File: src/rtl/io_store_rmw_unit_if.sv
// Store-request, IO read/write bus and completion signals of io_store_rmw_unit.
// master: the RMW unit side; slave: the pipeline/bus environment side.
interface io_store_rmw_unit_if #(
  parameter int unsigned DATABITWIDTH = 16,
  parameter int unsigned ADDRBITWIDTH = 16
);
  logic                    store_req_valid;
  logic                    store_req_ready;
  logic [3:0]              store_minor_opcode;
  logic [ADDRBITWIDTH-1:0] store_addr;
  logic [DATABITWIDTH-1:0] store_data;
  logic                    io_rd_valid;
  logic                    io_rd_ready;
  logic [ADDRBITWIDTH-1:0] io_rd_addr;
  logic                    io_rd_resp_valid;
  logic [DATABITWIDTH-1:0] io_rd_resp_data;
  logic                    io_wr_valid;
  logic                    io_wr_ready;
  logic [ADDRBITWIDTH-1:0] io_wr_addr;
  logic [DATABITWIDTH-1:0] io_wr_data;
  logic                    store_done;
  logic                    store_error;

  modport master (
    input  store_req_valid, store_minor_opcode, store_addr, store_data,
           io_rd_ready, io_rd_resp_valid, io_rd_resp_data, io_wr_ready,
    output store_req_ready, io_rd_valid, io_rd_addr, io_wr_valid,
           io_wr_addr, io_wr_data, store_done, store_error
  );

  modport slave (
    output store_req_valid, store_minor_opcode, store_addr, store_data,
           io_rd_ready, io_rd_resp_valid, io_rd_resp_data, io_wr_ready,
    input  store_req_ready, io_rd_valid, io_rd_addr, io_wr_valid,
           io_wr_addr, io_wr_data, store_done, store_error
  );
endinterface

File: src/rtl/io_store_rmw_unit.sv
// Sequential read-modify-write engine for sub-word IO stores.
// Optional: IO_STORE_FULLWIDTH_BYPASS_EN skips the read for full-width stores.
module io_store_rmw_unit #(
  parameter int unsigned DATABITWIDTH = 16,
  parameter int unsigned ADDRBITWIDTH = 16
) (
  input logic                 clk,
  input logic                 rst_n,
  io_store_rmw_unit_if.master bus
);
  localparam int unsigned NBYTES = DATABITWIDTH / 8;
  localparam logic [ADDRBITWIDTH-1:0] OFFMASK = ADDRBITWIDTH'(NBYTES - 1);

  typedef enum logic [2:0] {IDLE, RD_REQ, RD_WAIT, WR, DONE, ERR} stateT;
  stateT state;

  logic [ADDRBITWIDTH-1:0] rdAddr, wrAddr, reqWordAddr;
  logic [DATABITWIDTH-1:0] capData, wrData, mergedWord, shiftedData;
  logic [3:0]              capOffset, capSizeBytes, reqOffset, reqSizeBytes;
  logic                    reqReady, rdValid, wrValid, doneReg, errReg;
  logic                    reqIllegal;
  logic [1:0]              unusedOpBits;
`ifdef IO_STORE_FULLWIDTH_BYPASS_EN
  logic                    reqFull;
  assign reqFull = (32'(reqSizeBytes) == NBYTES);
`endif

  assign unusedOpBits = bus.store_minor_opcode[3:2];
  assign reqSizeBytes = 4'd1 << bus.store_minor_opcode[1:0];
  assign reqOffset    = 4'(bus.store_addr & OFFMASK);
  assign reqWordAddr  = bus.store_addr & ~OFFMASK;
  // Oversize takes precedence over misalignment; both end in ERR without bus traffic.
  assign reqIllegal   = (32'(reqSizeBytes) > NBYTES) ||
                        ((reqOffset & (reqSizeBytes - 4'd1)) != 4'd0);

  assign shiftedData = capData << (32'(capOffset) * 8);

  always_comb begin
    mergedWord = bus.io_rd_resp_data;
    for (int unsigned i = 0; i < NBYTES; i++) begin
      if (i >= 32'(capOffset) && i < 32'(capOffset) + 32'(capSizeBytes))
        mergedWord[i*8 +: 8] = shiftedData[i*8 +: 8];
    end
  end

  always_ff @(posedge clk or negedge rst_n) begin
    if (!rst_n) begin
      state        <= IDLE;
      reqReady     <= 1'b1;
      rdValid      <= 1'b0;
      wrValid      <= 1'b0;
      doneReg      <= 1'b0;
      errReg       <= 1'b0;
      rdAddr       <= '0;
      wrAddr       <= '0;
      wrData       <= '0;
      capData      <= '0;
      capOffset    <= '0;
      capSizeBytes <= '0;
    end else begin
      doneReg <= 1'b0;
      errReg  <= 1'b0;
      case (state)
        IDLE: begin
          if (bus.store_req_valid) begin
            reqReady     <= 1'b0;
            capData      <= bus.store_data;
            capOffset    <= reqOffset;
            capSizeBytes <= reqSizeBytes;
            if (reqIllegal) begin
              state   <= ERR;
              doneReg <= 1'b1;
              errReg  <= 1'b1;
            end
`ifdef IO_STORE_FULLWIDTH_BYPASS_EN
            else if (reqFull) begin
              state   <= WR;
              wrValid <= 1'b1;
              wrAddr  <= reqWordAddr;
              wrData  <= bus.store_data;
            end
`endif
            else begin
              state   <= RD_REQ;
              rdValid <= 1'b1;
              rdAddr  <= reqWordAddr;
              wrAddr  <= reqWordAddr;
            end
          end
        end
        RD_REQ: begin
          if (bus.io_rd_ready) begin
            rdValid <= 1'b0;
            state   <= RD_WAIT;
          end
        end
        RD_WAIT: begin
          if (bus.io_rd_resp_valid) begin
            wrData  <= mergedWord;
            wrValid <= 1'b1;
            state   <= WR;
          end
        end
        WR: begin
          if (bus.io_wr_ready) begin
            wrValid <= 1'b0;
            doneReg <= 1'b1;
            state   <= DONE;
          end
        end
        DONE, ERR: begin
          reqReady <= 1'b1;
          state    <= IDLE;
        end
        default: begin
          reqReady <= 1'b1;
          rdValid  <= 1'b0;
          wrValid  <= 1'b0;
          state    <= IDLE;
        end
      endcase
    end
  end

  assign bus.store_req_ready = reqReady;
  assign bus.io_rd_valid     = rdValid;
  assign bus.io_rd_addr      = rdAddr;
  assign bus.io_wr_valid     = wrValid;
  assign bus.io_wr_addr      = wrAddr;
  assign bus.io_wr_data      = wrData;
  assign bus.store_done      = doneReg;
  assign bus.store_error     = errReg;
endmodule

File: src/flat_wrapper.sv
// flat-port wrapper written by rule: the top's interface ports become plain ports
module io_store_rmw_unit_flat 
#(
  parameter int unsigned DATABITWIDTH = 16,
  parameter int unsigned ADDRBITWIDTH = 16
)
  (clk, rst_n, bus_store_req_valid, bus_store_minor_opcode, bus_store_addr, bus_store_data, bus_io_rd_ready, bus_io_rd_resp_valid, bus_io_rd_resp_data, bus_io_wr_ready, bus_store_req_ready, bus_io_rd_valid, bus_io_rd_addr, bus_io_wr_valid, bus_io_wr_addr, bus_io_wr_data, bus_store_done, bus_store_error);
  io_store_rmw_unit_if #(.DATABITWIDTH(DATABITWIDTH), .ADDRBITWIDTH(ADDRBITWIDTH)) bus_i ();
  input logic clk;
  input logic rst_n;
  input wire logic [$bits(bus_i.store_req_valid)-1:0] bus_store_req_valid;
  input wire logic [$bits(bus_i.store_minor_opcode)-1:0] bus_store_minor_opcode;
  input wire logic [$bits(bus_i.store_addr)-1:0] bus_store_addr;
  input wire logic [$bits(bus_i.store_data)-1:0] bus_store_data;
  input wire logic [$bits(bus_i.io_rd_ready)-1:0] bus_io_rd_ready;
  input wire logic [$bits(bus_i.io_rd_resp_valid)-1:0] bus_io_rd_resp_valid;
  input wire logic [$bits(bus_i.io_rd_resp_data)-1:0] bus_io_rd_resp_data;
  input wire logic [$bits(bus_i.io_wr_ready)-1:0] bus_io_wr_ready;
  output wire logic [$bits(bus_i.store_req_ready)-1:0] bus_store_req_ready;
  output wire logic [$bits(bus_i.io_rd_valid)-1:0] bus_io_rd_valid;
  output wire logic [$bits(bus_i.io_rd_addr)-1:0] bus_io_rd_addr;
  output wire logic [$bits(bus_i.io_wr_valid)-1:0] bus_io_wr_valid;
  output wire logic [$bits(bus_i.io_wr_addr)-1:0] bus_io_wr_addr;
  output wire logic [$bits(bus_i.io_wr_data)-1:0] bus_io_wr_data;
  output wire logic [$bits(bus_i.store_done)-1:0] bus_store_done;
  output wire logic [$bits(bus_i.store_error)-1:0] bus_store_error;
  assign bus_i.store_req_valid = bus_store_req_valid;
  assign bus_i.store_minor_opcode = bus_store_minor_opcode;
  assign bus_i.store_addr = bus_store_addr;
  assign bus_i.store_data = bus_store_data;
  assign bus_i.io_rd_ready = bus_io_rd_ready;
  assign bus_i.io_rd_resp_valid = bus_io_rd_resp_valid;
  assign bus_i.io_rd_resp_data = bus_io_rd_resp_data;
  assign bus_i.io_wr_ready = bus_io_wr_ready;
  assign bus_store_req_ready = bus_i.store_req_ready;
  assign bus_io_rd_valid = bus_i.io_rd_valid;
  assign bus_io_rd_addr = bus_i.io_rd_addr;
  assign bus_io_wr_valid = bus_i.io_wr_valid;
  assign bus_io_wr_addr = bus_i.io_wr_addr;
  assign bus_io_wr_data = bus_i.io_wr_data;
  assign bus_store_done = bus_i.store_done;
  assign bus_store_error = bus_i.store_error;
  io_store_rmw_unit #(.DATABITWIDTH(DATABITWIDTH), .ADDRBITWIDTH(ADDRBITWIDTH)) u_core (.clk(clk), .rst_n(rst_n), .bus(bus_i));
endmodule
File: config.mk
export PLATFORM = ihp-sg13g2
export DESIGN_NAME = io_store_rmw_unit_flat
export DESIGN_NICKNAME = d
export VERILOG_FILES = /design/src/rtl/io_store_rmw_unit_if.sv /design/src/rtl/io_store_rmw_unit.sv /design/src/flat_wrapper.sv
export SDC_FILE = /design/constraint.sdc
export NUM_CORES = 1
export LEC_CHECK = 0
export ABC_AREA = 1
export BUFFER_PORTS_ARGS = -buffer_cell sg13g2_buf_2
export CORE_MARGIN = 22
export CORE_UTILIZATION = 54
export DETAILED_ROUTE_END_ITERATION = 12
export PLACE_DENSITY = 0.86
export SLEW_MARGIN = 25
export SYNTH_ARGS = -nofsm -noshare
export SYNTH_HDL_FRONTEND = slang
export SYNTH_SLANG_ARGS = --single-unit
export TNS_END_PERCENT = 10
File: constraint.sdc
create_clock -name clk -period 2.4 [get_ports clk]
set_input_delay 0.24 -clock clk [delete_from_list [all_inputs] [get_ports clk]]
set_output_delay 0.24 -clock clk [all_outputs]
set_load 0.05 [all_outputs]
After elaboration in Yosys (flattened, before gate mapping)
Index checks and enable logic that the tools add are counted.
Storage, ports and cells
  register bits: 60
  input port bits: 58
  output and inout bits: 53
  logic and storage cells: 72
Cells by class
  add/subtract/negate cells: 2
  $lt $le $gt $ge: 5
  equal/unequal tests: 10
  shift-type cells: 2
  multiplexer cells: 22
  bitwise gates (word level): 5
  reductions and logical operators: 15
Operators by type and width (count)
  < comparator 1 x 32 -> 1 bit, first input constant: 2
  two-way mux 8 bit: 2
  left shift 16 x 4 -> 16 bit: 1
  two-way mux 3 bit: 5
  case mux 3 bit (4 select lines): 1
  two-way mux 1 bit: 10
  != test 2 bit, second input constant: 5
  AND reduction 4 bit: 2
  OR reduction 4 bit: 2
  == test 3 x 2 -> 1 bit, second input constant: 2
  == test 3 bit, second input constant: 2
  case mux 1 bit (3 select lines): 2
  AND reduction 2 bit: 3
  AND reduction 3 bit: 2
  adder 1 x 4 -> 5 bit: 1
  bitwise AND 1 x 4 -> 4 bit: 1
  > comparator 4 x 2 -> 1 bit, second input constant: 1
  NOT 1 bit: 4
  case mux 1 bit (2 select lines): 2
  nonzero test 4 bit: 1
  left shift 1 x 2 -> 4 bit, first input constant: 1
  subtractor 4 x 1 -> 4 bit, second input constant: 1
  == test 3 x 1 -> 1 bit, second input constant: 1
  zero test 3 bit: 1
  other kinds (4): 6

Logic depth before layout (Yosys ltp)
  depth after elaboration: 8
  depth in mapped cells: 8

Least setup slack after synthesis
Ideal clock, no wire load.
  path type: register to register
  from: reg u_core.state[1]
  to: reg u_core.wrAddr[14], in the netlist u_core.bus.io_wr_addr[14]
  arrival: 880 ps
  required time: 2277 ps
  slack: 1396 ps
  stages on the path, launching flop included: 6
  cells stage by stage: dfrbpq_1 -> nor3_2 -> nand2_2 -> nor2_2 -> buf_8 -> mux2_1
On the way
  cells in the longest elaborated chain, start to end: 2
RTL lines
  start, declared: RTL line io_store_rmw_unit.sv:15  | stateT state;
  start signal, assigned: RTL line io_store_rmw_unit.sv:48  | state <= IDLE;
  start signal, assigned: RTL line io_store_rmw_unit.sv:71  | state <= ERR;
  start signal, assigned: RTL line io_store_rmw_unit.sv:84  | state <= RD_REQ;
  zero test 3 bit: RTL line io_store_rmw_unit.sv:63  | case (state)
  AND reduction 3 bit (no line)
  end signal, assigned: RTL line io_store_rmw_unit.sv:87  | wrAddr <= reqWordAddr;
  end, declared: RTL line io_store_rmw_unit.sv:17  | logic [ADDRBITWIDTH-1:0] rdAddr, wrAddr, reqWordAddr;
No other way between the ends.
A chain may end at the register's enable or synchronous reset.

Worst setup path in the final report
  from: reg u_core.state[1]
  to: reg u_core.capSizeBytes[3]
On the way
  cells in the longest elaborated chain, start to end: 2
RTL lines
  zero test 3 bit: RTL line io_store_rmw_unit.sv:63
  AND reduction 2 bit (no line)
  end signal, assigned: RTL line io_store_rmw_unit.sv:69  | capSizeBytes <= reqSizeBytes;
  end, declared: RTL line io_store_rmw_unit.sv:19  | logic [3:0] capOffset, capSizeBytes, reqOffset, reqSizeBytes;
No other way between the ends.

==> reports/results.tsv <==
metric	value	unit
via_per_inst	5.43	
cts_buffer_depth	2	
cp.depth	7	
reg2reg_from	u_core.state[1]	
grt_pass1_vias	2412	
hold_viol	0	
drive_above_1_share	29.6	%
portBuffers	106	
postCtsHoldBufs	0	
drv_fanout	1	
drv_slew	0	
p_leak	217	nW
violations	fanout limit	
fin_skew	0.00317	ns
clock_latency	0.33	ns
grt_pass1_wl	16700	µm
critPathLaunch	u_core.state[1]	
crit_fanout	8	
tightest_slew	0.314	ns
postRouteAntennaNets	0	
dp.final_hpwl	9090	µm
die_w	141	µm
drtIter0Drc	161	
num_antenna_cells	0	
outcome	complete, but fails checks	
fp.dieArea	19900	µm²
seq_area_frac_synth	57.7	%
synthCells	304	
setup.worst_path.end_class	flop	
cts_root_buf	buf_4	
irDropWorstVdd	9.00	mV
cellPowerDensity	745	nW/µm²
min_from	bus_store_data[3]	
path_common_cell	buf_1	
power	4.79	mW
crit_path_start_kind	flop	
fin_crit	1.28	ns
nNetsFinal	485	
setup_violations	0	
post_layout_nonfiller_instances	429	
synth_seq_cells	60	
path_clk_slew	0.03	ns
cap_violations	0	
syn_area_per_cell	16.7	µm²
postCtsSetupBuffers	0	
grt_usage	7.98	%
regArea	2940	µm²
multi_input_area	1740	µm²
rr_worst_depth	7	
drt_first_pass_iters	4	
min_path_type	in2reg	
cts_tree	done	
layout_setup_ws	1.12	ns
rsz0062_at_grt	no	
rows	25	
fmax	780	MHz
fin_crit_sh	53.4	%
clock-sinks	60	
wl_per_cell	26.1	µm
grt_overflow_total	0	
fin_area	6430	µm²
critPathRequiredTime	2.59	ns
max-slew-margin-rel	87.5	%
taps	0	
grt_max_degree	17	
whs	0.0886	ns
vias	2328	
arrival	1.48	ns
placed_area	6010	µm²
cp_slowest_cell	dfrbpq_1	
die-height	141	µm
crit_buf_inv	3	
hold_path_depth	3	
routabilityCongestion	0.532	
drc_errors	0	
start_util	55.6	%
cts_buffers	17	
ys_types	22	
syn_area	5090	µm²
dp_cells	408	
slowest_delay	0.23	ns
rrSetupSlack	1.12	ns
cts.htree.levels	4	
fillers	429	
critPathTopFamily	buffers and inverters	
syn_to_final_growth	26.3	%
routed_wirelength	11200	µm
yosysWarningCount	1	
coreArea	9160	µm²
fin_tns_setup	0	ns
cp_cell_sequence	nor3_2 -> nand2_2 -> buf_1 -> buf_1 -> inv_1 -> nand3_1 -> o21ai_1	
critPathKind	reg2reg	
antenna_found_initial	0	
post_cts_resized	0	
final_core_utilization	70.2	%
io_pins	111	
place_ws	1.16	ns
-- cell usage after synthesis --
cell type | instances | area share, %
nand2_1 | 67 | 9.6
dfrbpq_1 | 60 | 58
inv_1 | 30 | 3.2
buf_1 | 24 | 3.4
mux2_1 | 23 | 8.2
o21ai_1 | 23 | 4.1
nand3_1 | 19 | 3.4
nor2_1 | 19 | 2.7
a21oi_1 | 14 | 2.5
buf_2 | 4 | 0.71
nand2b_1 | 4 | 0.71
nor2b_1 | 3 | 0.53
nor3_1 | 3 | 0.53
a21o_1 | 2 | 0.50
nand4_1 | 2 | 0.43
buf_8 | 1 | 0.46
inv_2 | 1 | 0.14
nand2_2 | 1 | 0.21
nor2_2 | 1 | 0.21
nor3_2 | 1 | 0.32
tielo | 1 | 0.14
xor2_1 | 1 | 0.29
-- cell type report --
cell class                 count  area share [%]
clock buffer                  17            6.10
clock inverter                 4           0.339
inverter                      31            2.65
multi-input combinational    183            27.1
sequential                    60            45.7
tie                            2           0.226
timing repair buffer         132            17.9
-- flip-flops by register name (all words and copies together) (netlist names), 3 cells and up --
signal / flops
u_core.bus.io_wr_data: 16
u_core.capSizeBytes: 4
u_core.capData: 16
u_core.bus.io_wr_addr: 15
u_core.state: 3
-- tightest hold or removal path: cells and delay by family --
kind | cells | cell delay (ns)
buffers and inverters | 1 | 0.06
and+or+nand+nor | 1 | 0.06
AOI/OAI and AO/OA | 1 | 0.03
-- path summary, 6_finish.rpt --
path / end
worst max-delay path: u_core.capSizeBytes[3]
worst min-delay path: u_core.capData[3]
worst max register to register: u_core.capSizeBytes[3]
worst min register to register: u_core.bus.io_wr_data[10]
max in group asynchronous: u_core.bus.io_wr_data[7]
min in group asynchronous: u_core.capData[8]
-- cell families after synthesis --
logic type	synth area share [%]
simple gates	18.6
other cells	0.143
flops	57.7
buf+inv	7.95
compound gates	7.09
xor+xnor	0.285
mux	8.20
-- power by group --
part,internal [mW],switching (mW)
registers,2.00,0.170
clock network,0.506,0.281
logic,0.571,1.26
-- layer usage --
layer,vias to the layer above,global-route usage [%],share of wire [%],routed length (µm)
Metal1,1259,-,-,-
Metal3,53,11.0,38,4260
Metal4,0,0.0712,2.2,245
Metal5,-,0,0,0
Metal2,1016,22.3,60,6700
-- cells in the final DEF, fill, tap and decap left out, drive strengths merged, types with 14 or more instances in the layout --
| cell | count |
|---|---|
| inv | 35 |
| a21oi | 14 |
| buf | 149 |
| dfrbpq | 60 |
| nor2 | 20 |
| nand2 | 68 |
| mux2 | 23 |
| o21ai | 23 |
| nand3 | 19 |
(Power assumes the default switching activity.)
